This run uses the IHP SG13G2 PDK with a modified .lib file. The gates' delay, capacitance and power values were changed, so the results differ from those of the original IHP SG13G2. The other PDK files (.lef, .gds, wire RC) are unchanged.

--- src/rtl/seq_stream_ctrl.sv ---
`default_nettype none
// +----------------------------------------------------------------------------+
// | Module   : seq_stream_ctrl                                                 |
// | Purpose  : Round-robin arbiter that serialises requester words into a      |
// |            bit-serial sequence detector and counts its match pulses.       |
// | Revision : 1.0 - initial release                                           |
// +----------------------------------------------------------------------------+
module seq_stream_ctrl #(
  parameter int WORD_W  = 18,
  parameter int LEN_W   = 5,
  parameter int CNT_W   = 8,
  parameter int DET_LAT = 1
) (
  input  logic              clk,
  input  logic              rst_n,
  input  logic              req0,
  input  logic              req1,
  input  logic [WORD_W-1:0] word0,
  input  logic [WORD_W-1:0] word1,
  input  logic [LEN_W-1:0]  len0,
  input  logic [LEN_W-1:0]  len1,
  output logic              gnt0,
  output logic              gnt1,
  output logic              det_clr,
  output logic              det_din,
  output logic              det_vld,
  input  logic              det_result,
  output logic              busy,
  output logic              done,
  output logic              done_id,
  output logic [CNT_W-1:0]  hit_cnt
);

  localparam logic [2:0] c_IDLE  = 3'd0;
  localparam logic [2:0] c_CLR   = 3'd1;
  localparam logic [2:0] c_SHIFT = 3'd2;
  localparam logic [2:0] c_DRAIN = 3'd3;
  localparam logic [2:0] c_DONE  = 3'd4;

  localparam int                 c_LAT_W    = (DET_LAT > 1) ? $clog2(DET_LAT) : 1;
  localparam logic [c_LAT_W-1:0] c_LAT_LOAD = c_LAT_W'(DET_LAT - 1);
  localparam logic [LEN_W-1:0]   c_WORD_LEN = LEN_W'(WORD_W);

  logic [2:0]         r_state;
  logic [2:0]         w_state_nxt;
  logic               r_last;
  logic               r_owner;
  logic [WORD_W-1:0]  r_shift;
  logic [LEN_W-1:0]   r_bits;
  logic [c_LAT_W-1:0] r_lat;
  logic [CNT_W-1:0]   r_hits;
  logic [CNT_W-1:0]   w_hits_nxt;

  logic               w_any_req;
  logic               w_win;
  logic               w_start;
  logic [WORD_W-1:0]  w_word;
  logic [LEN_W-1:0]   w_len;
  logic [LEN_W-1:0]   w_len_eff;
  logic [LEN_W-1:0]   w_shamt;

  logic               w_gnt0;
  logic               w_gnt1;
  logic               w_det_clr;
  logic               w_det_din;
  logic               w_det_vld;
  logic               w_busy;
  logic               w_done;

  // A tie goes to whichever requester was not granted last.
  assign w_any_req = req0 | req1;
  assign w_win     = (req0 && req1) ? ~r_last : req1;
  assign w_word    = w_win ? word1 : word0;
  assign w_len     = w_win ? len1 : len0;
  assign w_len_eff = ((w_len == '0) || (w_len > c_WORD_LEN)) ? c_WORD_LEN : w_len;
  assign w_shamt   = c_WORD_LEN - w_len_eff;
  assign w_start   = (r_state == c_IDLE) && (w_state_nxt == c_CLR);

  always_comb begin
    w_hits_nxt = r_hits;
    if (((r_state == c_SHIFT) || (r_state == c_DRAIN)) && det_result && (r_hits != '1))
      w_hits_nxt = r_hits + CNT_W'(1);
  end

  // State register
  always_ff @(posedge clk or negedge rst_n) begin
    if (!rst_n) r_state <= c_IDLE;
    else        r_state <= w_state_nxt;
  end

  // Next-state logic
  always_comb begin
    w_state_nxt = r_state;
    case (r_state)
      c_IDLE:  if (w_any_req) w_state_nxt = c_CLR;
      c_CLR:   w_state_nxt = c_SHIFT;
      c_SHIFT: if (r_bits == '0) w_state_nxt = c_DRAIN;
      c_DRAIN: if (r_lat == '0) w_state_nxt = c_DONE;
      c_DONE:  w_state_nxt = c_IDLE;
      default: w_state_nxt = c_IDLE;
    endcase
  end

  // Output decode looks at the next state so every output leaves a flop.
  always_comb begin
    w_gnt0    = w_start && !w_win;
    w_gnt1    = w_start && w_win;
    w_det_clr = (w_state_nxt == c_CLR);
    w_det_vld = (w_state_nxt == c_SHIFT);
    w_det_din = (w_state_nxt == c_SHIFT) ? r_shift[WORD_W-1] : 1'b0;
    w_busy    = (w_state_nxt != c_IDLE);
    w_done    = (w_state_nxt == c_DONE);
  end

  always_ff @(posedge clk or negedge rst_n) begin
    if (!rst_n) begin
      r_last  <= 1'b1;
      r_owner <= 1'b0;
      r_shift <= '0;
      r_bits  <= '0;
      r_lat   <= '0;
      r_hits  <= '0;
      gnt0    <= 1'b0;
      gnt1    <= 1'b0;
      det_clr <= 1'b0;
      det_din <= 1'b0;
      det_vld <= 1'b0;
      busy    <= 1'b0;
      done    <= 1'b0;
      done_id <= 1'b0;
      hit_cnt <= '0;
    end else begin
      gnt0    <= w_gnt0;
      gnt1    <= w_gnt1;
      det_clr <= w_det_clr;
      det_din <= w_det_din;
      det_vld <= w_det_vld;
      busy    <= w_busy;
      done    <= w_done;

      if (w_start) begin
        r_shift <= w_word << w_shamt;
        r_bits  <= w_len_eff;
        r_hits  <= '0;
        r_owner <= w_win;
        r_last  <= w_win;
      end else begin
        r_hits <= w_hits_nxt;
        if (w_state_nxt == c_SHIFT) begin
          r_shift <= r_shift << 1;
          r_bits  <= r_bits - LEN_W'(1);
        end
      end

      if ((r_state == c_SHIFT) && (w_state_nxt == c_DRAIN))
        r_lat <= c_LAT_LOAD;
      else if ((r_state == c_DRAIN) && (r_lat != '0))
        r_lat <= r_lat - c_LAT_W'(1);

      if (w_state_nxt == c_DONE) begin
        done_id <= r_owner;
        hit_cnt <= w_hits_nxt;
      end
    end
  end

endmodule
`default_nettype wire

--- config.mk ---
export PLATFORM = ihp-sg13g2
export DESIGN_NAME = seq_stream_ctrl
export DESIGN_NICKNAME = d
export VERILOG_FILES = /design/src/rtl/seq_stream_ctrl.sv
export SDC_FILE = /design/constraint.sdc
export NUM_CORES = 1
export LEC_CHECK = 0
export ABC_AREA = 1
export BUFFER_PORTS_ARGS = -buffer_cell sg13g2_buf_2
export CAP_MARGIN = 20
export CELL_PAD_IN_SITES_DETAIL_PLACEMENT = 1
export CELL_PAD_IN_SITES_GLOBAL_PLACEMENT = 2
export CORE_UTILIZATION = 35
export DETAILED_ROUTE_END_ITERATION = 10
export LIB_FILES = /design/modified/sg13g2_stdcell_typ_1p20V_25C.lib
export PLACE_DENSITY_LB_ADDON = 0.1
export SYNTH_ARGS = -nofsm -noshare
export SYNTH_HDL_FRONTEND = slang
export SYNTH_SLANG_ARGS = --single-unit
--- constraint.sdc ---
create_clock -name clk -period 2.03 [get_ports clk]
set_input_delay 0.1015 -clock clk [delete_from_list [all_inputs] [get_ports clk]]
set_output_delay 0.1015 -clock clk [all_outputs]
set_load 0.01 [all_outputs]
--- ihp-sg13g2_excerpts/config.mk ---
# Excerpt of ihp-sg13g2/config.mk
# The design's config.mk overrides what is set with ?=.
export DONT_USE_CELLS += \
sg13g2_lgcp_1 \
sg13g2_sighold \
sg13g2_slgcp_1 \
sg13g2_dfrbp_2
export IO_PLACER_V ?= Metal2
export IO_PLACER_H ?= Metal3
export MIN_ROUTING_LAYER    ?= Metal2
export MAX_ROUTING_LAYER    ?= Metal5
--- ihp-sg13g2_excerpts/tech.lef ---
# Excerpt of ihp-sg13g2/lef/sg13g2_tech.lef
LAYER Metal2
  TYPE ROUTING ;
  DIRECTION VERTICAL ;
  PITCH 0.48 ;
  WIDTH 0.20 ;
END Metal2
LAYER Metal3
  TYPE ROUTING ;
  DIRECTION HORIZONTAL ;
  PITCH 0.42 ;
  WIDTH 0.20 ;
END Metal3
LAYER Metal4
  TYPE ROUTING ;
  DIRECTION VERTICAL ;
  PITCH 0.48 ;
  WIDTH 0.20 ;
END Metal4
LAYER Metal5
  TYPE ROUTING ;
  DIRECTION HORIZONTAL ;
  PITCH 0.42 ;
  WIDTH 0.20 ;
END Metal5
# Excerpt of ihp-sg13g2/lef/sg13g2_stdcell.lef
SITE CoreSite
  CLASS CORE ;
  SIZE 0.48 BY 3.78 ;
END CoreSite
--- ihp-sg13g2_excerpts/setRC.tcl ---
# Excerpt of ihp-sg13g2/setRC.tcl
# Resistance in kohm and capacitance in pF, per um of wire. Final timing uses extracted values instead.
set_layer_rc -layer Metal2 -resistance 2.53519E-03 -capacitance 1.69121E-04
set_layer_rc -layer Metal3 -resistance 1.54329E-03 -capacitance 1.82832E-04
set_layer_rc -layer Metal4 -resistance 6.31424E-04 -capacitance 1.66454E-04
set_layer_rc -layer Metal5 -resistance 6.84051E-04 -capacitance 8.57431E-05
set_wire_rc -signal -resistance 2.07259E-03 -capacitance 1.73072E-04
set_wire_rc -clock -resistance 2.48603E-03 -capacitance 1.44812E-04
--- ihp-sg13g2_excerpts/modified/cells.lib ---
/* Modified .lib (not the original IHP SG13G2 values) */
/* Excerpt of the modified library that the flow read. It holds, for a selection of cell families,
   the type with the most total area after synthesis (run 1). It also covers part of the worst setup
   path after synthesis (run 1). Delay tables are given for some arcs of that path, cut to the rows
   and columns near its slews and loads. Where several tables fit an arc's edges, the slowest sets
   its delay; tables that set no delay on this path are left out. Further tables are examples, with
   their first few index points only. Other cells, attributes and tables are omitted. */
/* /design/modified/sg13g2_stdcell_typ_1p20V_25C.lib (modified) */
library (sg13g2_stdcell_typ_1p20V_25C) {
  delay_model : table_lookup;
  capacitive_load_unit (1,pf);
  leakage_power_unit : "1pW";
  time_unit : "1ns";
  voltage_unit : "1V";
  input_threshold_pct_fall : 50;
  input_threshold_pct_rise : 50;
  nom_voltage : 1.2;
  output_threshold_pct_fall : 50;
  output_threshold_pct_rise : 50;
  slew_lower_threshold_pct_fall : 20;
  slew_lower_threshold_pct_rise : 20;
  slew_upper_threshold_pct_fall : 80;
  slew_upper_threshold_pct_rise : 80;
  power_lut_template (POWER_7x7ds1) {
    variable_1 : input_transition_time;
    variable_2 : total_output_net_capacitance;
  }
  lu_table_template (TIMING_DELAY_7x7ds1) {
    variable_1 : input_net_transition;
    variable_2 : total_output_net_capacitance;
  }
  power_lut_template (passive_POWER_7x1ds1) {
    variable_1 : input_transition_time;
  }
  cell (sg13g2_a21oi_1) {
    area : 9.072;
    cell_leakage_power : 123.635;
    pin (Y) {
      direction : "output";
      function : "!((A1*A2)+B1)";
      internal_power () {
        related_pin : "B1";
        rise_power (POWER_7x7ds1) {
          index_1 ("0.0186, 0.0966, 0.174");
          index_2 ("0.001, 0.0234");
          values ( \
            "0.00235911, 0.00282981", \
            "0.00229658, 0.00256801", \
            "0.00245858, 0.00248748" \
          );
        }
      }
    }
    pin (A1) {
      direction : "input";
      capacitance : 0.00259197;
    }
    pin (A2) {
      direction : "input";
      capacitance : 0.00262256;
    }
    pin (B1) {
      direction : "input";
      capacitance : 0.00247533;
    }
  }
  cell (sg13g2_a22oi_1) {
    area : 10.8486;
    pin (Y) {
      direction : "output";
      function : "!((A1*A2)+(B1*B2))";
      timing () {
        related_pin : "B2";
        timing_sense : negative_unate;
        timing_type : combinational;
        when : "(A1 * !A2)";
        cell_fall (TIMING_DELAY_7x7ds1) {
          index_1 ("0.0186, 0.0966");
          index_2 ("0.001, 0.0234");
          values ( \
            "0.0411772, 0.152925", \
            "0.0712219, 0.202799" \
          );
        }
      }
    }
    pin (A1) {
      direction : "input";
      capacitance : 0.0026691;
    }
    pin (A2) {
      direction : "input";
      capacitance : 0.00266229;
    }
    pin (B1) {
      direction : "input";
      capacitance : 0.00261257;
    }
    pin (B2) {
      direction : "input";
      capacitance : 0.00259324;
    }
  }
  cell (sg13g2_and2_1) {
    area : 9.072;
    cell_leakage_power : 227.056;
    pin (X) {
      direction : "output";
      function : "(A*B)";
      timing () {
        related_pin : "A";
        timing_sense : positive_unate;
        timing_type : combinational;
        cell_rise (TIMING_DELAY_7x7ds1) {
          index_1 ("0.0186, 0.0966, 0.174");
          index_2 ("0.001, 0.0234");
          values ( \
            "0.0749162, 0.152643", \
            "0.111291, 0.190117", \
            "0.13516, 0.21492" \
          );
        }
      }
    }
    pin (A) {
      direction : "input";
      capacitance : 0.00177979;
    }
    pin (B) {
      direction : "input";
      capacitance : 0.00177528;
    }
  }
  cell (sg13g2_buf_1) {
    area : 7.2576;
    cell_leakage_power : 133.484;
    pin (X) {
      direction : "output";
      function : "A";
    }
    pin (A) {
      direction : "input";
      capacitance : 0.00215022;
    }
  }
  cell (sg13g2_buf_4) {
    area : 14.5152;
    pin (X) {
      direction : "output";
      function : "A";
      timing () {
        related_pin : "A";
        timing_sense : positive_unate;
        timing_type : combinational;
        cell_fall (TIMING_DELAY_7x7ds1) {
          index_1 ("0.0186, 0.0966");
          index_2 ("0.001, 0.0936, 0.156");
          values ( \
            "0.0487068, 0.0987839, 0.126406", \
            "0.0778792, 0.128743, 0.156488" \
          );
        }
      }
    }
    pin (A) {
      direction : "input";
      capacitance : 0.00351704;
    }
  }
  cell (sg13g2_dfrbpq_1) {
    area : 48.9888;
    cell_leakage_power : 592.199;
    pin (Q) {
      direction : "output";
      function : "IQ";
      timing () {
        related_pin : "CLK";
        timing_sense : non_unate;
        timing_type : rising_edge;
        cell_fall (TIMING_DELAY_7x7ds1) {
          index_1 ("0.0186, 0.0966");
          index_2 ("0.001, 0.0234, 0.039");
          values ( \
            "0.129599, 0.175659, 0.204734", \
            "0.161191, 0.207357, 0.236547" \
          );
        }
      }
    }
    pin (CLK) {
      direction : "input";
      capacitance : 0.00218805;
      internal_power () {
        rise_power (passive_POWER_7x1ds1) {
          index_1 ("0.0186, 0.0966, 0.174");
          values ( \
            "0.0112677, 0.0108737, 0.0109006" \
          );
        }
      }
    }
    pin (D) {
      direction : "input";
      capacitance : 0.0011215;
    }
    pin (RESET_B) {
      direction : "input";
      capacitance : 0.00401846;
    }
    ff (IQ,IQN) {
      clear : "RESET_B'";
      clocked_on : "CLK";
      next_state : "D";
    }
  }
  cell (sg13g2_inv_1) {
    area : 5.4432;
    cell_leakage_power : 122.856;
    pin (Y) {
      direction : "output";
      function : "!(A)";
    }
    pin (A) {
      direction : "input";
      capacitance : 0.00298215;
    }
  }
  cell (sg13g2_inv_2) {
    area : 7.2576;
    pin (Y) {
      direction : "output";
      function : "!(A)";
      timing () {
        related_pin : "A";
        timing_sense : negative_unate;
        timing_type : combinational;
        cell_rise (TIMING_DELAY_7x7ds1) {
          index_1 ("0.0186, 0.0966");
          index_2 ("0.001, 0.0468");
          values ( \
            "0.0262862, 0.123924", \
            "0.0494853, 0.186273" \
          );
        }
      }
    }
    pin (A) {
      direction : "input";
      capacitance : 0.00590188;
    }
  }
  cell (sg13g2_mux2_1) {
    area : 18.144;
    cell_leakage_power : 354.728;
    pin (X) {
      direction : "output";
      function : "(!S*A0)+(S*A1)";
      timing () {
        related_pin : "A0";
        timing_sense : positive_unate;
        timing_type : combinational;
        cell_rise (TIMING_DELAY_7x7ds1) {
          index_1 ("0.0186, 0.0966");
          index_2 ("0.001, 0.0234, 0.039");
          values ( \
            "0.104202, 0.197346, 0.255893", \
            "0.151042, 0.244625, 0.3033" \
          );
        }
      }
    }
    pin (A0) {
      direction : "input";
      capacitance : 0.00239127;
    }
    pin (A1) {
      direction : "input";
      capacitance : 0.00248076;
    }
    pin (S) {
      direction : "input";
      capacitance : 0.00434327;
    }
  }
  cell (sg13g2_nand2_1) {
    area : 7.2576;
    cell_leakage_power : 76.3709;
    pin (Y) {
      direction : "output";
      function : "!(A*B)";
    }
    pin (A) {
      direction : "input";
      capacitance : 0.00308795;
    }
    pin (B) {
      direction : "input";
      capacitance : 0.00318659;
    }
  }
  cell (sg13g2_nand2_2) {
    area : 10.8864;
    pin (Y) {
      direction : "output";
      function : "!(A*B)";
      timing () {
        related_pin : "A";
        timing_sense : negative_unate;
        timing_type : combinational;
        cell_fall (TIMING_DELAY_7x7ds1) {
          index_1 ("0.174, 0.3294");
          index_2 ("0.001, 0.0468, 0.078");
          values ( \
            "0.080411, 0.273771, 0.36878", \
            "0.101526, 0.349015, 0.46008" \
          );
        }
      }
    }
    pin (A) {
      direction : "input";
      capacitance : 0.00598303;
    }
    pin (B) {
      direction : "input";
      capacitance : 0.00611305;
    }
  }
  cell (sg13g2_nor2_1) {
    area : 7.2576;
    cell_leakage_power : 80.4358;
    pin (Y) {
      direction : "output";
      function : "!(A+B)";
      internal_power () {
        related_pin : "B";
        rise_power (POWER_7x7ds1) {
          index_1 ("0.0186, 0.0966, 0.174");
          index_2 ("0.001, 0.0234, 0.039");
          values ( \
            "0.00199674, 0.00237021, 0.00237245", \
            "0.00192217, 0.00214379, 0.00217554", \
            "0.00205991, 0.00212402, 0.00214104" \
          );
        }
      }
    }
    pin (A) {
      direction : "input";
      capacitance : 0.00252376;
    }
    pin (B) {
      direction : "input";
      capacitance : 0.00242282;
    }
  }
  cell (sg13g2_nor2_2) {
    area : 10.8864;
    pin (Y) {
      direction : "output";
      function : "!(A+B)";
      timing () {
        related_pin : "A";
        timing_sense : negative_unate;
        timing_type : combinational;
        cell_fall (TIMING_DELAY_7x7ds1) {
          index_1 ("0.0186, 0.0966");
          index_2 ("0.001, 0.0234, 0.039");
          values ( \
            "0.0203345, 0.0437025, 0.0588161", \
            "0.0420453, 0.0790908, 0.0977734" \
          );
        }
      }
    }
    pin (A) {
      direction : "input";
      capacitance : 0.00481676;
    }
    pin (B) {
      direction : "input";
      capacitance : 0.00465159;
    }
  }
  cell (sg13g2_o21ai_1) {
    area : 9.072;
    cell_leakage_power : 187.427;
    pin (Y) {
      direction : "output";
      function : "!((A1+A2)*B1)";
      timing () {
        related_pin : "A1";
        timing_sense : negative_unate;
        timing_type : combinational;
        cell_rise (TIMING_DELAY_7x7ds1) {
          index_1 ("0.0186, 0.0966");
          index_2 ("0.001, 0.0234, 0.039");
          values ( \
            "0.0688467, 0.230336, 0.340914", \
            "0.0982087, 0.263713, 0.374582" \
          );
        }
      }
    }
    pin (A1) {
      direction : "input";
      capacitance : 0.00289953;
    }
    pin (A2) {
      direction : "input";
      capacitance : 0.00287292;
    }
    pin (B1) {
      direction : "input";
      capacitance : 0.00276028;
    }
  }
  cell (sg13g2_xnor2_1) {
    area : 14.5152;
    pin (Y) {
      direction : "output";
      function : "!(A^B)";
      timing () {
        related_pin : "B";
        timing_sense : non_unate;
        timing_type : combinational;
        cell_rise (TIMING_DELAY_7x7ds1) {
          index_1 ("0.0186, 0.0966, 0.174");
          index_2 ("0.001, 0.0234");
          values ( \
            "0.0513826, 0.196429", \
            "0.0822286, 0.235683", \
            "0.101574, 0.273042" \
          );
        }
      }
    }
    pin (A) {
      direction : "input";
      capacitance : 0.00562179;
    }
    pin (B) {
      direction : "input";
      capacitance : 0.00508831;
    }
  }
  cell (sg13g2_xor2_1) {
    area : 14.5152;
    cell_leakage_power : 358.545;
    pin (X) {
      direction : "output";
      function : "(A^B)";
    }
    pin (A) {
      direction : "input";
      capacitance : 0.00574527;
    }
    pin (B) {
      direction : "input";
      capacitance : 0.00513561;
    }
  }
}
Results with the modified .lib:
# [Word level (Yosys, flattened, before mapping)]
# Cells that the tools add are included.
[classes] n_addsub=4 n_lt_le_gt_ge=1 n_eq_ne=8 n_shift=1 n_mux=17 bitwise=2 n_reduce_logical=17
[ops] op="18-bit 2-to-1 mux" count=3
[ops] op="5-bit 2-to-1 mux" count=4
[ops] op="18-bit by 5-bit left shift with 18-bit output" count=1
[ops] op="8-bit 2-to-1 mux" count=2
[ops] op="3-bit by 2-bit == test with 1-bit output (second input constant)" count=4
[ops] op="3-bit case mux with 4 select lines" count=1
[ops] op="5-bit logical NOT" count=2
[ops] op="3-bit 2-to-1 mux" count=3
[ops] op="8-bit by 1-bit adder with 8-bit output (second input constant)" count=1
[ops] op="1-bit logical AND" count=8
[ops] op="8-bit != test (second input constant)" count=1
[ops] op="3-bit by 1-bit == test with 1-bit output (second input constant)" count=2
[ops] op="5-bit > comparator (second input constant)" count=1
[ops] op="5-bit by 1-bit subtractor with 5-bit output (second input constant)" count=1
[ops] op="5-bit subtractor (first input constant)" count=1
[ops] op="1-bit 2-to-1 mux" count=4
[ops] op="2-bit nonzero test" count=2
[ops] op="3-bit == test (second input constant)" count=1
[ops] op="3-bit logical NOT" count=1
[ops] op="3-bit nonzero test" count=1
[ops] op="1-bit logical OR" count=2
[ops] op="1-bit logical NOT" count=1
[ops] op="1-bit NOT" count=1
[ops] op="1-bit bitwise OR" count=1
[ops] op="1-bit subtractor (second input constant)" count=1
[totals] reg_bits=53 in_bits=51 output_inout_bits=16 wordCells=66

# [Logic depth before layout (Yosys ltp)]
# Gate-level depths: netlist (run 1).
[logic_depth] ltp_word=9 mapped_depth=23 ltp_nobuf=20

# [Least setup slack after synthesis (run 1)]
# Ideal clock, no wire load.
[synth_timing] kind="reg2reg" start="register r_last" end="register r_shift[8]" setup_ns=0.096 t_arrival_ns=1.323 required_time_ns=1.934 setup_slack_ns=0.611 path_stages_with_launch=17 path_buffers=2 period_less_slack_ns=1.419 path_cell_list="dfrbpq_1 -> nor2_2 -> nor2b_2 -> buf_8 -> nor2b_2 -> nor2_2 -> buf_4 -> nor2_2 -> nand2_1 -> inv_4 -> nor2_2 -> xnor2_1 -> nand2_2 -> inv_4 -> a22oi_1 -> nor2b_2 -> inv_2"
[synth_via] elab_chain_len=9 elab_cells_between_ends=11 cone_classes="1 x add/sub; 1 x order compare; 1 x shift; 5 x mux; 1 x bitwise; 2 x reduce/logical"
[synth_lines] element="start, declared" line="46" rtl="logic r_last;"
[synth_lines] element="start signal, assigned" line="146" rtl="r_last <= w_win;"
[synth_lines] element="1-bit NOT *" line="72" rtl="assign w_win = (req0 && req1) ? ~r_last : req1;"
[synth_lines] element="1-bit 2-to-1 mux *" line="72"
[synth_lines] element="5-bit 2-to-1 mux" line="74" rtl="assign w_len = w_win ? len1 : len0;"
[synth_lines] element="5-bit > comparator / 5-bit logical NOT (equally long branches)" line="75" rtl="assign w_len_eff = ((w_len == '0) || (w_len > c_WORD_LEN)) ? c_WORD_LEN : w_len;"
[synth_lines] element="1-bit logical OR" line="75"
[synth_lines] element="5-bit 2-to-1 mux" line="75"
[synth_lines] element="5-bit subtractor" line="76" rtl="assign w_shamt = c_WORD_LEN - w_len_eff;"
[synth_lines] element="18-bit by 5-bit left shift with 18-bit output *" line="142" rtl="r_shift <= w_word << w_shamt;"
[synth_lines] element="18-bit 2-to-1 mux *" line="141" rtl="if (w_start) begin"
[synth_lines] element="end signal, assigned" line="142"
[synth_lines] element="end signal, assigned" line="150" rtl="r_shift <= r_shift << 1;"
[synth_lines] element="end, declared" line="48" rtl="logic [WORD_W-1:0] r_shift;"
# Every way passes the cells marked *; elsewhere a longest branch is shown, timed or not.
# A chain may end at the register's enable or synchronous reset.

# [Worst setup path after layout (run 1)]
[layout_timing] start="register r_last" end="register r_shift[16]"
# Same word-level chain as after synthesis.

# [The excerpt's cells in the synthesized netlist (run 1)]
[synth_cell_usage] lib_cell="dfrbpq_1" count=52 area_um2=2547.4
[synth_cell_usage] lib_cell="nor2_1" count=111 area_um2=805.6
[synth_cell_usage] lib_cell="a21oi_1" count=52 area_um2=471.7
[synth_cell_usage] lib_cell="inv_1" count=64 area_um2=348.4
[synth_cell_usage] lib_cell="a22oi_1" count=13 area_um2=141.0
[synth_cell_usage] lib_cell="nor2_2" count=11 area_um2=119.8
[synth_cell_usage] lib_cell="nand2_1" count=16 area_um2=116.1
[synth_cell_usage] lib_cell="buf_1" count=14 area_um2=101.6
[synth_cell_usage] lib_cell="mux2_1" count=5 area_um2=90.7
[synth_cell_usage] lib_cell="o21ai_1" count=9 area_um2=81.6
[synth_cell_usage] lib_cell="buf_4" count=5 area_um2=72.6
[synth_cell_usage] lib_cell="xor2_1" count=5 area_um2=72.6
[synth_cell_usage] lib_cell="xnor2_1" count=4 area_um2=58.1
[synth_cell_usage] lib_cell="nand2_2" count=3 area_um2=32.7
[synth_cell_usage] lib_cell="inv_2" count=4 area_um2=29.0
[synth_cell_usage] lib_cell="and2_1" count=2 area_um2=18.1
[synth_cell_usage] lib_cell="other types (14)" count=147 area_um2=1451.5
[synth_cell_usage] lib_cell="all cells" count=517 area_um2=6558.6

# [Worst setup path after synthesis (run 1), arc by arc]
# Ideal clock, no wire load.
[synth_launch] kind="reg2reg" launch_clock_arrival_ns=0.0000
[synth_arcs] lib_cell="dfrbpq_1" arc="CLK -> Q" edge_in_out="rise -> fall" in_slew_ns=0.0000 output_load_pF=0.0075 arc_delay_ns=0.1354 t_out_ns=0.1354
[synth_arcs] lib_cell="nor2_2" arc="A -> Y" edge_in_out="fall -> rise" in_slew_ns=0.0278 output_load_pF=0.0147 arc_delay_ns=0.0719 t_out_ns=0.2072
[synth_arcs] lib_cell="nor2b_2" arc="A -> Y" edge_in_out="rise -> fall" in_slew_ns=0.0673 output_load_pF=0.0080 arc_delay_ns=0.0372 t_out_ns=0.2444
[synth_arcs] lib_cell="buf_8" arc="A -> X" edge_in_out="fall -> fall" in_slew_ns=0.0256 output_load_pF=0.0278 arc_delay_ns=0.0592 t_out_ns=0.3036
[synth_arcs] lib_cell="nor2b_2" arc="A -> Y" edge_in_out="fall -> rise" in_slew_ns=0.0204 output_load_pF=0.0048 arc_delay_ns=0.0365 t_out_ns=0.3401
[synth_arcs] lib_cell="nor2_2" arc="B -> Y" edge_in_out="rise -> fall" in_slew_ns=0.0332 output_load_pF=0.0064 arc_delay_ns=0.0266 t_out_ns=0.3667
[synth_arcs] lib_cell="buf_4" arc="A -> X" edge_in_out="fall -> fall" in_slew_ns=0.0294 output_load_pF=0.0300 arc_delay_ns=0.0684 t_out_ns=0.4352
[synth_arcs] lib_cell="nor2_2" arc="A -> Y" edge_in_out="fall -> rise" in_slew_ns=0.0294 output_load_pF=0.0081 arc_delay_ns=0.0551 t_out_ns=0.4903
[synth_arcs] lib_cell="nand2_1" arc="B -> Y" edge_in_out="rise -> fall" in_slew_ns=0.0463 output_load_pF=0.0159 arc_delay_ns=0.1443 t_out_ns=0.6345
[synth_arcs] lib_cell="inv_4" arc="A -> Y" edge_in_out="fall -> rise" in_slew_ns=0.1421 output_load_pF=0.0152 arc_delay_ns=0.0767 t_out_ns=0.7112
[synth_arcs] lib_cell="nor2_2" arc="A -> Y" edge_in_out="rise -> fall" in_slew_ns=0.0634 output_load_pF=0.0076 arc_delay_ns=0.0420 t_out_ns=0.7532
[synth_arcs] lib_cell="xnor2_1" arc="B -> Y" edge_in_out="fall -> rise" in_slew_ns=0.0271 output_load_pF=0.0165 arc_delay_ns=0.1560 t_out_ns=0.9092
[synth_arcs] lib_cell="nand2_2" arc="A -> Y" edge_in_out="rise -> fall" in_slew_ns=0.1811 output_load_pF=0.0240 arc_delay_ns=0.1795 t_out_ns=1.0887
[synth_arcs] lib_cell="inv_4" arc="A -> Y" edge_in_out="fall -> rise" in_slew_ns=0.1418 output_load_pF=0.0085 arc_delay_ns=0.0649 t_out_ns=1.1536
[synth_arcs] lib_cell="a22oi_1" arc="B2 -> Y" edge_in_out="rise -> fall" in_slew_ns=0.0537 output_load_pF=0.0022 arc_delay_ns=0.0611 t_out_ns=1.2147
[synth_arcs] lib_cell="nor2b_2" arc="B_N -> Y" edge_in_out="fall -> fall" in_slew_ns=0.0540 output_load_pF=0.0058 arc_delay_ns=0.0800 t_out_ns=1.2947
[synth_arcs] lib_cell="inv_2" arc="A -> Y" edge_in_out="fall -> rise" in_slew_ns=0.0248 output_load_pF=0.0011 arc_delay_ns=0.0284 t_out_ns=1.3231
[synth_path_end] t_arrival_ns=1.3231 required_time_ns=1.9337 setup_slack_ns=0.6106

Results with the modified .lib:
==> results of run 1 <==
[state kept, by name, summed over array words and instances (netlist names)]
register	count
det_din	1
det_vld	1
done	1
r_last	1
r_hits	8
gnt1	1
r_owner	1
done_id	1
gnt0	1
r_bits	5
hit_cnt	8
r_state	2
r_lat	1
busy	1
det_clr	1
r_shift	18
[power by group]
part           internal (uW)  switching [uW]
Clock                    229             206
Sequential              2000             107
Combinational            876            1120
[what timing repair did]
| item | CTS | global route |
|---|---|---|
| endpoints found under the setup margin | 0 | 17 |
| endpoints found under the hold margin | 0 | 0 |
| resized for setup | 0 | 7 |
| setup buffers | 0 | 1 |
[cell type report]
cell class / instances / share of cell area
sequential: 52 / 0.3451
clock buffer: 13 / 0.02163
multi-input combinational: 364 / 0.4503
timing repair buffer: 111 / 0.1271
inverter: 71 / 0.05580
[cell families after synthesis]
group | count (synthesis) | share of synthesized area
simple gates | 267 | 0.3472
xor+xnor | 9 | 0.01992
buf+inv | 101 | 0.1065
mux | 5 | 0.01383
compound gates | 83 | 0.1241
flops | 52 | 0.3884
[worst paths after layout]
check,to,depth (start not counted),slack (ns)
worst max register to register,r_shift[16],19,0.28
max in group asynchronous,r_bits[4],4,1.42
worst min-delay path,det_vld,1,0.12
min in group clk,gnt1,3,0.18
worst min register to register,r_lat,1,0.23
worst max-delay path,r_shift[16],19,0.28
[cells in the final DEF, fill, tap and decap left out, types with 6 or more instances in the layout]
cell type and instances:
a21o_1 6, buf_2 69, nor2b_2 10, a21oi_1 52
nand2_1 16, o21ai_1 9, nor2_2 12, nor2b_1 42
inv_1 63, nor2_1 110, nor3_1 64, a22oi_1 13
buf_4 10, buf_1 45, dfrbpq_1 52
[routing by layer]
metal | routed length [microns] | vias to the layer above | global-route usage | part of all wire
Metal2 | 8647 | 1531 | 0.1885 | 0.61
Metal3 | 5476 | 5 | 0.09307 | 0.39
Metal1 | - | 1878 | - | -
Metal4 | 36 | 0 | 0 | 0.0025
Metal5 | 0 | - | 0 | 0
[stage by stage]
stage	total power (uW)	cells
2_1_floorplan	3560	517
3_3_place_gp	4099	597
3_5_place_dp	4132	597
4_1_cts	4577	610
5_1_grt	4905	611
6_report	4547	611
==> impl_metrics.ini, run 1 <==
[run_status]
status = completed

[finish]
seq_area_sq_mm = 0.002547
final_util = 0.4093
finish.instance_area_sq_mm = 0.007381
multiInputGateArea_sq_mm = 0.003324
nets = 660
fill_cells = 1386
antenna_cells = 0
drive_above_1_share = 0.1915
area_growth_syn_to_layout_pct = 12.53

[clocking]
cts_tree = done
clk_latency_ns = 0.17
cts.path.max_buffers = 2
clkSinkCount = 52
cts_max_level = 3
root_buffer = buf_4
clkSlewWorstSetupHoldPaths_ns = 0.04
postCtsHoldBufs = 0
cts_made_buffers = 9

[die]
placement_rows = 35
ioPinCount = 67
initial_core_util = 0.3637
taps = 0
die_h_microns = 171.9
coreArea_sq_mm = 0.01804
dieArea_sq_mm = 0.02955
die_w_microns = 171.9

[sta]
setup_ws_ns = 0.2759
worst_pin_slew_ns = 0.2905
setup_viol = 0
finClkSkew_ns = 0.006199
holdWs_ns = 0.1184
fin_crit_sh = 0.8641
hold_viol_final = 0
rsz0062_at_grt = false
drv_fanout = 0
slew_headroom = 0.8841
max_freq_mhz = 570.1
tns_ns = 0
slew_viol_final = 0
fin_crit_ns = 1.754

[yosys]
syn-cell-area_sq_mm = 0.006559
postSynthNetCount = 568
synthTopCellsByArea = dfrbpq_1, nor2_1, nor3_1
synth_cells = 517
ys_seq_area_frac = 0.3884
avgSynthCellArea_sq_um = 12.69
ys_ff_latch = 52
yosysWarnings = 1
synth_ff_type = dfrbpq_1
synth_commonest_cells = nor2_1, inv_1, nor3_1, a21oi_1, dfrbpq_1
yosysMostFrequentCell = nor2_1
synth_top_area_share = 0.3884
yosysTopAreaCell = dfrbpq_1
yosysUniqueCellTypes = 30

[detailed_routing]
wire_per_inst_microns = 23.18
drc = 0
dr_total_vias = 3414
drt_iter0_drc = 109
firstDrtPassIters = 4
antenna_left = 0
viasPerCell = 5.588
wl_microns = 14160

[critical_path]
r2r-start = r_last
critPathKind = reg -> reg
crit_arrival_ns = 1.83
endpoint_kind = flop
cpMostUsedCell = nor2_2
start_kind = flop
crit_required_ns = 2.10
cp_slowest_stage_delay_ns = 0.26
cp_cell_sequence = nor2_2 > nor2b_2 > buf_2 > nor2_2 > nor2_2 > nor2_2 > nor2b_2 > nor2b_2 > nor2_2 > nor2b_2 > nor2_2 > xnor2_1 > inv_1 > nor3_1 > nor3_1 > nor2b_1 > nor2b_1 > nor2b_1 > inv_1
critPathSlowestCell = xnor2_1
crit_fanout = 7
path_buf_inv = 3
critPathTopFamily = simple AND/OR/NAND/NOR gates
crit_start = r_last

[power]
pwr_density_cell_mw_per_mm2 = 616.0
p_leak_uw = 0.9668
irDropWorstVdd_uv = 8279

[place]
portBuffers = 66
place_area_sq_mm = 0.007189
gp_congestion = 0.4996
place_ws_ns = 0.08972
dpl.hpwl_microns = 11870

[global_routing]
gr-usage-all-layers = 0.06774
grt.overflow.total = 0
first_global_vias = 3718
grt_max_degree = 9
antenna_found_initial = 0
grt_pass1_wl_microns = 23220

[run]
maxCapViolCount = 0

[hold_path]
min_path_type = in -> async
Power figures use the tool's default switching activity.
==> inputs of run 2 (changes only) <==
- REMOVE_ABC_BUFFERS: unset -> 1
Results with the modified .lib:
==> impl_metrics.ini, run 2 (same netlist as run 1, synthesis figures left out) <==
[critical_path]
crit_required_ns = 2.10
critPathKind = reg -> reg
crit_fanout = 7
crit_arrival_ns = 1.88
start_kind = flop
endpoint_kind = flop

[global_routing]
grt_busiest_layer = Metal2
gr-usage-metal2 = 0.1725
first_global_vias = 3771
grt_max_degree = 9
antenna_found_initial = 0
grt_pass1_wl_microns = 23390
grt.overflow.total = 0
grt_use_metal4 = 0
gr-usage-metal3 = 0.1044
gr-usage-all-layers = 0.06743

[clocking]
clkSinkCount = 52
clk_latency_ns = 0.17
cts_made_buffers = 9
root_buffer = buf_4
cts_tree = done
cts.path.max_buffers = 2
clkSlewWorstSetupHoldPaths_ns = 0.04
cts_max_level = 3

[finish]
nets = 669
fill_cells = 1393
drive_above_1_share = 0.1919
largest_register_ffs = 18
multiInputGateArea_sq_mm = 0.003320
area_growth_syn_to_layout_pct = 13.55
seq_area_sq_mm = 0.002547
stdcell_count = 620
reg_top3 = r_shift (18), hit_cnt (8), r_hits (8)
largest-register = r_shift
final_cell_mix = nor2_1, buf_2, inv_1, nor3_1
layout_commonest_cell = nor2_1
antenna_cells = 0

[run_status]
status = completed

[sta]
rsz0062_at_grt = false
holdWs_ns = 0.1151
setup_viol = 0
slew_headroom = 0.8672
fin_crit_sh = 0.8922
hold_viol_final = 0
fin_crit_ns = 1.811
slew_viol_final = 0
worst_pin_slew_ns = 0.3330
drv_fanout = 0
finClkSkew_ns = 0.005810
max_freq_mhz = 552.1

[hold_path]
min_path_type = in -> async

[detailed_routing]
drt_iter0_drc = 83
dr_total_vias = 3419
firstDrtPassIters = 4
antenna_left = 0
wire_per_inst_microns = 22.92
wl_microns = 14210
viasPerCell = 5.515
drc = 0

[power]
irDropWorstVdd_uv = 6176
p_leak_uw = 0.9581
pwr_density_cell_mw_per_mm2 = 615.7

[die]
taps = 0
initial_core_util = 0.3637
ioPinCount = 67
dieArea_sq_mm = 0.02955
coreArea_sq_mm = 0.01804
die_h_microns = 171.9
die_w_microns = 171.9
placement_rows = 35

[place]
gp_congestion = 0.4836
dpl.hpwl_microns = 11780
portBuffers = 66
place_inst = 600

[run]
maxCapViolCount = 0
-- run 2: final cells by class --
class                           instances  share of cell area
Multi-Input combinational cell        364              0.4458
Sequential cell                        52              0.3420
Timing Repair Buffer                  120              0.1357
Inverter                               71             0.05505
Clock buffer                           13             0.02144
-- run 2: stage by stage --
stage	utilization	power (uW)	worst slack [ns]	TNS [ns]	area, sq um
global placement	0.3999	4106	0.1670	0	7212
CTS	0.4088	4595	0.1333	0	7372
floorplan	-	3416	-0.4435	-6.600	6271
detailed placement	0.3999	4147	0.1465	0	7212
global route	0.4130	4974	0.006240	0	7448
finish	0.4130	4586	0.2189	0	7448
-- run 2: what timing repair did --
| action | in CTS | in global routing |
|---|---|---|
| endpoints found under the hold margin | 0 | 0 |
| endpoints found under the setup margin | 0 | 13 |
| resized for setup | 0 | 7 |
| setup buffers | 0 | 7 |
| hold buffers | 0 | 0 |
-- run 2: worst max-delay path: stages (launching register included) --
cell and delay [ns]:
dfrbpq_1 0.16, nor2_2 0.09, nor2b_2 0.06, buf_1 0.08
nor2_2 0.05, nor2_2 0.04, nor2_2 0.05, inv_1 0.06
nor3_2 0.07, nor2_2 0.08, nor2_2 0.08, buf_2 0.08
nor2_1 0.03, a21oi_2 0.09, nand2_1 0.12, nor2_1 0.22
a21oi_1 0.17, nor2b_1 0.09, nor2b_1 0.04, nor2b_1 0.03
inv_1 0.03
-- run 2: path summary, 6_finish.rpt --
| check | start | end | slack, ns | cells after the start |
|---|---|---|---|---|
| max in group asynchronous | rst_n | gnt0 | 1.38 | 4 |
| max | r_last | r_shift[17] | 0.22 | 20 |
| max reg2reg | r_last | r_shift[17] | 0.22 | 20 |
| min in group clk | det_result | r_hits[0] | 0.22 | 5 |
| min reg2reg | r_lat | r_lat | 0.24 | 1 |
| min | rst_n | r_hits[4] | 0.12 | 1 |
-- run 2: report_power, final --
part,switching [uW],total (uW),internal (uW)
sequential,109,2110,2000
clock,201,431,229
combinational,1140,2040,903
-- run 2: routing by layer --
layer,routed length [microns],share of wire
Metal2,8030,0.57
Metal3,6091,0.43
Metal4,88,0.0062
Metal5,0,0
==> inputs of run 3 (changes only) <==
- ABC_AREA: 1 -> unset
- CORE_UTILIZATION: 35 -> 37
Results with the modified .lib:
==> impl_metrics.ini, run 3 <==
[die]
die_h_microns = 176.7
initial_core_util = 0.3765
placement_rows = 37
coreArea_sq_mm = 0.01974
taps = 0
ioPinCount = 67
die_w_microns = 176.7
dieArea_sq_mm = 0.03123

[finish]
area_growth_syn_to_layout_pct = 12.50
drive_above_1_share = 0.1444
largest_register_ffs = 18
reg_top3 = r_shift (18), hit_cnt (8), r_hits (8)
nets = 686
antenna_cells = 0
largest-register = r_shift
layout_commonest_cell = buf_1
final_util = 0.4236
fill_cells = 1458
final_cell_mix = buf_1, buf_2, o21ai_1

[power]
irDropWorstVdd_uv = 6922
power_frac_comb = 0.415
power_frac_clock = 0.136
p_leak_uw = 1.058
power_uw = 4839
swShare = 0.2890
p_int_uw = 3439
pwr_density_cell_mw_per_mm2 = 578.8
p_switching_uw = 1399
seq_power_share = 0.449

[sta]
worst_pin_slew_ns = 0.3273
drv_fanout = 0
slew_headroom = 0.8695
setup_ws_ns = 0.1265
holdWs_ns = 0.1545
setup_viol = 0
max_freq_mhz = 525.3
hold_viol_final = 0
tns_ns = 0
fin_crit_ns = 1.903
slew_viol_final = 0
rsz0062_at_grt = false
fin_crit_sh = 0.9377
finClkSkew_ns = 0.002536

[detailed_routing]
firstDrtPassIters = 4
antenna_left = 0
wl_microns = 19640
dr_total_vias = 4189
wire_per_inst_microns = 30.83
viasPerCell = 6.576
drt_iter0_drc = 237
drc = 0

[critical_path]
worst-r2r-setup-slack_ns = 0.13
crit_fanout = 7
critPathKind = reg -> reg
timing.rr.end = r_shift[16]
reg2regPathDepth = 11
r2r-start = r_last
critPathSlowestCell = nand2b_2
crit_required_ns = 2.06
endpoint_kind = flop
crit_arrival_ns = 1.93
start_kind = flop
cp_cell_sequence = nand2b_2 > buf_1 > nand4_1 > a221oi_1 > buf_1 > a221oi_1 > nand3_1 > buf_1 > mux2_1 > a221oi_1 > o21ai_1
cp_slowest_stage_delay_ns = 0.22

[global_routing]
antenna_found_initial = 0
grt_use_metal4 = 0
first_global_vias = 4480
gr-usage-metal3 = 0.1358
grt_max_degree = 9
grt_pass1_wl_microns = 30180
grt_busiest_layer = Metal2
gr-usage-all-layers = 0.08559
grt.overflow.total = 0
gr-usage-metal2 = 0.2151

[run]
maxCapViolCount = 0

[yosys]
synth_cells = 532
synth-simple-area-share = 0.2471
synth.area.mux_share = 0.1057
synthTopCellsByArea = dfrbpq_1, mux2_1, o21ai_1
synth-xor-area-share = 0.03125
yosysTopAreaCell = dfrbpq_1
synth_comb_area_leader = simple AND/OR/NAND/NOR gates
ys_seq_area_frac = 0.3428
synth_ff_type = dfrbpq_1
synth_commonest_cells = o21ai_1, dfrbpq_1, a21oi_1, nand2_1, nor2_1
synth_compound_area_frac = 0.1852
syn-cell-area_sq_mm = 0.007432
yosysUniqueCellTypes = 31
synth_top_area_share = 0.3428
yosysMostFrequentCell = o21ai_1
ys_ff_latch = 52
avgSynthCellArea_sq_um = 13.97
yosysWarnings = 1

[place]
portBuffers = 66
gp_congestion = 0.5209
dpl.hpwl_microns = 16390
place_ws_ns = -0.003419

[run_status]
status = completed

[hold_path]
min_path_type = in -> async

[clocking]
cts.path.max_buffers = 2
clkSinkCount = 52
clkSlewWorstSetupHoldPaths_ns = 0.02
cts_made_buffers = 9
root_buffer = buf_8
cts_max_level = 3
cts_tree = done
clk_latency_ns = 0.13
-- run 3: cell types whose count changed after synthesis, sizes merged, moves of 12 or more --
cell   before  now
o21ai       9   58
nor3       65   18
buf        30   53
nor2b      52    6
a21oi      55   43
mux2        5   37
and2        2   17
inv        71   25
nand3       0   30
nor2      122   41
nand2      19   44
-- run 3: cells by family after synthesis --
| family | after synthesis |
|---|---|
| AND/OR/NAND/NOR | 208 |
| AO/OA/AOI/OAI | 138 |
| multiplexers | 40 |
| XOR/XNOR | 16 |
| buffers and inverters | 78 |
| flip-flops | 52 |
-- run 3: stage by stage --
stage	cell area [sq um]	cells
6_report	8361	637
5_1_grt	8361	637
4_1_cts	8308	632
3_5_place_dp	8067	619
3_3_place_gp	8067	619
2_1_floorplan	6920	479
-- run 3: layout make-up --
class,count,area [sq um],area share
clock buffers,13,241.3,0.02886
multi-input cells,402,4246,0.5078
inverters,25,141.5,0.01693
repair buffers,145,1185,0.1417
flip-flops and latches,52,2547,0.3047
-- run 3: worst max path at each step --
stage	from	cells past startpoint	end
after global placement	req0	12	r_shift[13]
after floorplan	r_last	8	r_shift[16]
after global routing	r_last	10	r_shift[15]
after detailed placement	req0	12	r_shift[16]
final	r_last	11	r_shift[16]
after CTS	r_last	11	r_shift[16]
-- run 3: worst max-delay path, delay by kind of cell, from the launching register on --
| kind | cells | cell delay (ns) |
|---|---|---|
| AO/OA/AOI/OAI | 4 | 0.60 |
| buffers and inverters | 3 | 0.36 |
| flip-flops | 1 | 0.16 |
| multiplexers | 1 | 0.18 |
| AND/OR/NAND/NOR | 3 | 0.52 |
-- run 3: metal layers --
layer	wire [microns]	share of wire	vias up
Metal1	-	-	2115
Metal2	10170	0.52	1998
Metal3	8867	0.45	76
Metal4	604	0.031	0
Metal5	0	0	-
-- run 3: what timing repair did --
| action | CTS | global route |
|---|---|---|
| endpoints found under the setup margin | 0 | 14 |
| resized for setup | 0 | 5 |
| setup buffers | 0 | 5 |
| hold buffers | 0 | 0 |
-- run 3: power groups by stage --
| stage | combinational (uW) | clock (uW) | sequential, uW |
|---|---|---|---|
| after floorplan | 1200 | 0 | 2170 |
| after global placement | 1970 | 0 | 2170 |
| after detailed placement | 1990 | 0 | 2180 |
| after CTS | 2010 | 670 | 2180 |
| after global routing | 2230 | 700 | 2210 |
| final | 2010 | 658 | 2170 |
